==> src/rtl/ps2_hex_entry.sv <==
// rtl/ps2_hex_entry.sv - PS/2 scancode to hex-nibble entry front end for the 128-bit key/data store
//
// Purpose:
//   Tracks PS/2 make/break/extended prefixes. Turns hex key make codes into
//   nibble writes at a cursor, and handles Backspace, Esc (clear) and Enter (done).
//
// Ports:
//   clk            in   system clock, rising edge
//   reset          in   asynchronous active-high reset
//   scancode       in   [7:0] PS/2 byte from the receiver
//   scancode_valid in   one-cycle strobe qualifying scancode
//   ps2data_out    out  [3:0] nibble to write to the store (holds when idle)
//   index          out  [IDX_W-1:0] store nibble address (holds when idle)
//   write_enable   out  one-cycle store write pulse
//   clear_store    out  one-cycle pulse on Esc
//   entry_count    out  [IDX_W:0] nibbles entered, 0..NUM_NIBBLES
//   full           out  high while entry_count == NUM_NIBBLES
//   entry_done     out  level, high from Enter until Esc or reset
//
// Build option:
//   KEYPAD_HEX_EN  when defined, numeric keypad make codes also enter digits 0-9.

module ps2_hex_entry #(
    parameter int NUM_NIBBLES = 32,
    parameter int IDX_W       = 5
) (
    input  logic             clk,
    input  logic             reset,
    input  logic [7:0]       scancode,
    input  logic             scancode_valid,
    output logic [3:0]       ps2data_out,
    output logic [IDX_W-1:0] index,
    output logic             write_enable,
    output logic             clear_store,
    output logic [IDX_W:0]   entry_count,
    output logic             full,
    output logic             entry_done
);

    localparam logic [IDX_W:0] CAP = (IDX_W+1)'(NUM_NIBBLES);

    localparam logic [7:0] SC_BREAK = 8'hF0;
    localparam logic [7:0] SC_EXT   = 8'hE0;
    localparam logic [7:0] SC_BKSP  = 8'h66;
    localparam logic [7:0] SC_ENTER = 8'h5A;
    localparam logic [7:0] SC_ESC   = 8'h76;

    typedef enum logic [2:0] {
        S_ENTRY,
        S_BRK,
        S_EXT,
        S_EXT_BRK,
        S_DONE
    } state_t;

    state_t           r_state, w_state_n;
    logic             r_ret_done, w_ret_done_n;   // prefix states return to DONE when set
    logic [IDX_W:0]   r_cursor, w_cursor_n;
    logic [3:0]       r_data, w_data_n;
    logic [IDX_W-1:0] r_index, w_index_n;
    logic             r_we, w_we_n;
    logic             r_clr, w_clr_n;
    logic             r_full, w_full_n;
    logic             r_done, w_done_n;

    logic             w_is_hex;
    logic [3:0]       w_nibble;

    // Scancode to nibble lookup
    always_comb begin
        w_is_hex = 1'b1;
        w_nibble = 4'h0;
        case (scancode)
            8'h45: w_nibble = 4'h0;
            8'h16: w_nibble = 4'h1;
            8'h1E: w_nibble = 4'h2;
            8'h26: w_nibble = 4'h3;
            8'h25: w_nibble = 4'h4;
            8'h2E: w_nibble = 4'h5;
            8'h36: w_nibble = 4'h6;
            8'h3D: w_nibble = 4'h7;
            8'h3E: w_nibble = 4'h8;
            8'h46: w_nibble = 4'h9;
            8'h1C: w_nibble = 4'hA;
            8'h32: w_nibble = 4'hB;
            8'h21: w_nibble = 4'hC;
            8'h23: w_nibble = 4'hD;
            8'h24: w_nibble = 4'hE;
            8'h2B: w_nibble = 4'hF;
`ifdef KEYPAD_HEX_EN
            8'h70: w_nibble = 4'h0;
            8'h69: w_nibble = 4'h1;
            8'h72: w_nibble = 4'h2;
            8'h7A: w_nibble = 4'h3;
            8'h6B: w_nibble = 4'h4;
            8'h73: w_nibble = 4'h5;
            8'h74: w_nibble = 4'h6;
            8'h6C: w_nibble = 4'h7;
            8'h75: w_nibble = 4'h8;
            8'h7D: w_nibble = 4'h9;
`endif
            default: w_is_hex = 1'b0;
        endcase
    end

    always_ff @(posedge clk or posedge reset) begin
        if (reset) begin
            r_state    <= S_ENTRY;
            r_ret_done <= 1'b0;
            r_cursor   <= '0;
            r_data     <= '0;
            r_index    <= '0;
            r_we       <= 1'b0;
            r_clr      <= 1'b0;
            r_full     <= 1'b0;
            r_done     <= 1'b0;
        end else begin
            r_state    <= w_state_n;
            r_ret_done <= w_ret_done_n;
            r_cursor   <= w_cursor_n;
            r_data     <= w_data_n;
            r_index    <= w_index_n;
            r_we       <= w_we_n;
            r_clr      <= w_clr_n;
            r_full     <= w_full_n;
            r_done     <= w_done_n;
        end
    end

    always_comb begin
        w_state_n    = r_state;
        w_ret_done_n = r_ret_done;
        w_cursor_n   = r_cursor;
        w_data_n     = r_data;
        w_index_n    = r_index;
        w_we_n       = 1'b0;
        w_clr_n      = 1'b0;
        w_done_n     = r_done;

        if (scancode_valid) begin
            case (r_state)
                S_ENTRY, S_DONE: begin
                    if (scancode == SC_BREAK) begin
                        w_state_n    = S_BRK;
                        w_ret_done_n = (r_state == S_DONE);
                    end else if (scancode == SC_EXT) begin
                        w_state_n    = S_EXT;
                        w_ret_done_n = (r_state == S_DONE);
                    end else if (scancode == SC_ESC) begin
                        w_state_n  = S_ENTRY;
                        w_clr_n    = 1'b1;
                        w_cursor_n = '0;
                        w_done_n   = 1'b0;
                    end else if (r_state == S_ENTRY) begin
                        if (scancode == SC_ENTER) begin
                            w_state_n = S_DONE;
                            w_done_n  = 1'b1;
                        end else if (scancode == SC_BKSP) begin
                            if (r_cursor != '0) begin
                                w_cursor_n = r_cursor - (IDX_W+1)'(1);
                                w_we_n     = 1'b1;
                                w_data_n   = 4'h0;
                                // Low bits minus one wraps correctly when cursor == NUM_NIBBLES
                                w_index_n  = r_cursor[IDX_W-1:0] - IDX_W'(1);
                            end
                        end else if (w_is_hex && (r_cursor < CAP)) begin
                            w_cursor_n = r_cursor + (IDX_W+1)'(1);
                            w_we_n     = 1'b1;
                            w_data_n   = w_nibble;
                            w_index_n  = r_cursor[IDX_W-1:0];
                        end
                    end
                end
                S_EXT: begin
                    if (scancode == SC_BREAK) begin
                        w_state_n = S_EXT_BRK;
                    end else begin
                        w_state_n = r_ret_done ? S_DONE : S_ENTRY;
                    end
                end
                S_BRK, S_EXT_BRK: begin
                    w_state_n = r_ret_done ? S_DONE : S_ENTRY;
                end
                default: begin
                    w_state_n = S_ENTRY;
                end
            endcase
        end

        // full is registered alongside the cursor so both move on the same edge
        w_full_n = (w_cursor_n == CAP);
    end

    assign ps2data_out  = r_data;
    assign index        = r_index;
    assign write_enable = r_we;
    assign clear_store  = r_clr;
    assign entry_count  = r_cursor;
    assign full         = r_full;
    assign entry_done   = r_done;

endmodule

==> config.mk <==
export PLATFORM = ihp-sg13g2
export DESIGN_NAME = ps2_hex_entry
export DESIGN_NICKNAME = d
export VERILOG_FILES = /design/src/rtl/ps2_hex_entry.sv
export SDC_FILE = /design/constraint.sdc
export NUM_CORES = 1
export LEC_CHECK = 0
export BUFFER_PORTS_ARGS = -buffer_cell sg13g2_buf_2
export CAP_MARGIN = 10
export CORE_ASPECT_RATIO = 1.25
export CORE_MARGIN = 22
export CORE_UTILIZATION = 45
export CTS_CLUSTER_DIAMETER = 30
export DETAILED_ROUTE_END_ITERATION = 10
export PLACE_DENSITY = 0.63
export SLEW_MARGIN = 20
export SYNTH_ARGS = -nofsm -noshare
export SYNTH_HDL_FRONTEND = slang
export SYNTH_SLANG_ARGS = --single-unit
export TNS_END_PERCENT = 5
==> constraint.sdc <==
create_clock -name clk -period 3.24 [get_ports clk]
set_input_delay 0 -clock clk [delete_from_list [all_inputs] [get_ports clk]]
set_output_delay 0 -clock clk [all_outputs]
set_load 0.1 [all_outputs]
==> impl_metrics.csv <==
group,metric,value,unit
grt,grt_pass1_wl,9.81,mm
floorplanning,start_util,0.470,
run_status,status,"finished, final reports clean",
timing,finalHoldViolCount,0,
detailed_routing,drtIter0Drc,105,
worst_setup_path,reg2reg_setup_slack,1840,ps
cts,post-cts-setup-buffers,0,
detailed_routing,ant_nets,0,
synth,yosys-top-cells-count,"o21ai_1, nor2_1, dfrbpq_1, nand2_1, nor3_1",
detailed_routing,drc_errors,0,
layout,drive_gt1_frac,0.156,
worst_setup_path,end_kind,"register",
worst_setup_path,critical_path_class,"in -> reg",
synth,yosysTopAreaCell,"dfrbpq_1",
placement,port-buffer-count,29,
timing,rsz0062_at_grt,"no",
grt,grt_use_metal2,0.142,
floorplanning,core,6790,um^2
grt,use_metal3,0.0737,
cts,clk_pin_slew,40,ps
synth,syn_area,3190,um^2
worst_setup_path,arrival,1790,ps
cts,cts.sinks,23,
synth,synth.avg_cell_area,13.8,um^2
synth,synthFlopType,"dfrbpq_1",
timing,period_share,0.528,
floorplanning,rows,24,
timing,slew-limit-headroom,0.838,
power,power_density,219,nW/um^2
grt,grt_pass1_vias,1621,
synth,synth_warnings,1,
worst_setup_path,cp_data_required_time,3320,ps
placement,routabilityCongestion,0.479,
power,ir_drop,1620,uV
timing,setup_tns,0,ps
layout,antenna-diode-count,0,
worst_setup_path,cp-start-kind,"primary input",
cts,cts-root-buf,"buf_4",
synth,yosys-top-cells-area,"dfrbpq_1, o21ai_1, nor2_1, nand2_1, nor3_1",
timing,fmax,0.585,GHz
timing,finalMaxSlewViolations,0,
synth,synth_top_cell_area_share,0.353,
synth,synth_cells,232,
layout,finish.net_count,282,
power,comb_power_share,0.265,
grt,grt_max_degree,9,
floorplanning,die_x,119,um
cts,clock_path_buffers,2,
timing,drv_fanout,0,
detailed_routing,firstDrtPassIters,4,
power,power.leakage,216,nW
cts,cts-buffers-inserted,5,
grt,globalRouteOverflowTotal,0,
cts,cts_tree,"built",
timing,tightest_slew,407,ps
worst_setup_path,rr_startpoint,"entry_count[2]",
floorplanning,die_area,16500,um^2
floorplanning,n_tap_cell,0,
synth,yosysMostFrequentCell,"o21ai_1",
detailed_routing,wire_per_inst,22.6,um
cts,clock_latency,190,ps
grt,antenna_found_initial,0,
grt,grt.total_usage,0.0520,
job,drv_cap,0,
cts,htreeDepth,2,
power,p_int,0.534,mW
worst_hold_path,hold_class,"in -> reg",
detailed_routing,vias,1711,
synth,synth.distinct_cells,35,
placement,hpwl,4.96,mm
floorplanning,ios,30,
cts,holdBufCountCts,0,
power,p_switching,0.224,mW
power,p_clk_frac,0.152,
synth,ys_seq_area_frac,0.353,
cts,cts_resized,0,
placement,dpl.cell_count,264,
worst_setup_path,cp-startpoint,"scancode[4]",
synth,syn_nets,243,
detailed_routing,wl,6.11,mm
layout,area_growth,8.30,%
floorplanning,die_y,138,um
timing,setup_viol,0,
timing,fin_crit,1710,ps
detailed_routing,viasPerCell,6.34,
grt,use_metal4,0,
power,swShare,0.295,
worst_setup_path,path_max_fanout,8,
synth,synth_seq_cells,23,
worst_hold_path,hp-start,"scancode[0]",
layout,layout.cells.non_filler,270,
power,pwr-share-seq,0.583,
timing,whs,64.6,ps
grt,grt.busiest_layer,"Metal2",
timing,skew,1.97,ps
[registers in the layout, indices dropped and copies added, names as in the netlist]
signal,count
entry_done,1
clear_store,1
write_enable,1
r_state,3
index,5
full,1
r_ret_done,1
ps2data_out,4
entry_count,6
[path summary, 6_finish.rpt]
path	to	cells after the start
max	ps2data_out[1]	11
min	ps2data_out[2]	3
max reg2reg	ps2data_out[1]	7
min reg2reg	index[0]	2
max in group asynchronous	entry_count[5]	5
min in group asynchronous	index[1]	2
[layout make-up]
| type | count | area [um^2] |
|---|---|---|
| Timing Repair Buffer | 46 | 386 |
| Sequential cell | 23 | 1130 |
| Fill cell | 436 | 3340 |
| Clock inverter | 1 | 5.44 |
| Clock buffer | 5 | 72.6 |
| Multi-Input combinational cell | 183 | 1800 |
| Inverter | 12 | 65.3 |
[per-layer routing]
| layer | vias to the layer above | wire length (um) |
|---|---|---|
| Metal3 | 39 | 2450 |
| Metal2 | 767 | 3460 |
| Metal4 | 2 | 193 |
| Metal5 | - | 5 |
| Metal1 | 903 | - |
[power groups by stage]
| stage | Clock, mW | Sequential [mW] | Combinational (mW) |
|---|---|---|---|
| 3_5_place_dp | 0 | 0.447 | 0.201 |
| 3_3_place_gp | 0 | 0.447 | 0.201 |
| 6_report | 0.115 | 0.441 | 0.201 |
| 4_1_cts | 0.120 | 0.442 | 0.202 |
| 2_1_floorplan | 0 | 0.519 | 0.0843 |
| 5_1_grt | 0.129 | 0.444 | 0.217 |
[worst max-delay path, stage by stage]
cell and delay, ps:
buf_2 60, buf_1 140, nand2b_2 170, nor3_1 70, a221oi_1 180, nand4_1 400
nor2b_2 190, o21ai_1 190, buf_1 200, nor3_1 70, a21o_1 110
[stage by stage]
| stage | utilization | setup slack, ps | power [mW] | cell area (um^2) |
|---|---|---|---|---|
| 5_1_grt | 0.509 | 1320 | 0.789 | 3460 |
| 3_3_place_gp | 0.497 | 1390 | 0.648 | 3380 |
| 4_1_cts | 0.509 | 1550 | 0.764 | 3460 |
| 6_report | 0.509 | 1530 | 0.758 | 3460 |
| 3_5_place_dp | 0.497 | 1350 | 0.648 | 3380 |
| 2_1_floorplan | - | 1680 | 0.603 | 3190 |
[cell families after synthesis]
group | synth area share
compound gates | 0.163
xor+xnor | 0.0318
buf+inv | 0.0830
flops | 0.353
mux | 0.0284
simple gates | 0.341
[cell usage in the layout, fill, tap and decap left out]
| master | count |
|---|---|
| nand2b_2 | 2 |
| mux2_1 | 5 |
| dfrbpq_1 | 23 |
| buf_2 | 29 |
| a21o_1 | 4 |
| nand3_1 | 3 |
| nor2_1 | 25 |
| inv_1 | 13 |
| nand4_1 | 5 |
| a22oi_1 | 4 |
| nand2_2 | 1 |
| nor2_2 | 1 |
| nand3b_1 | 2 |
| nor4_1 | 7 |
| xor2_1 | 3 |
| nand2b_1 | 11 |
| nand2_1 | 23 |
| nor2b_1 | 2 |
| or3_1 | 3 |
| or4_1 | 2 |
| or2_1 | 4 |
| and2_1 | 4 |
| nor3_1 | 17 |
| a21oi_1 | 15 |
| xnor2_1 | 4 |
| buf_4 | 5 |
| nor4_2 | 2 |
| and2_2 | 1 |
| and4_1 | 1 |
| nor2b_2 | 1 |
| a221oi_1 | 3 |
| buf_1 | 17 |
| and3_1 | 1 |
| o21ai_1 | 27 |
Note: power is estimated with default switching activity, not from simulation.
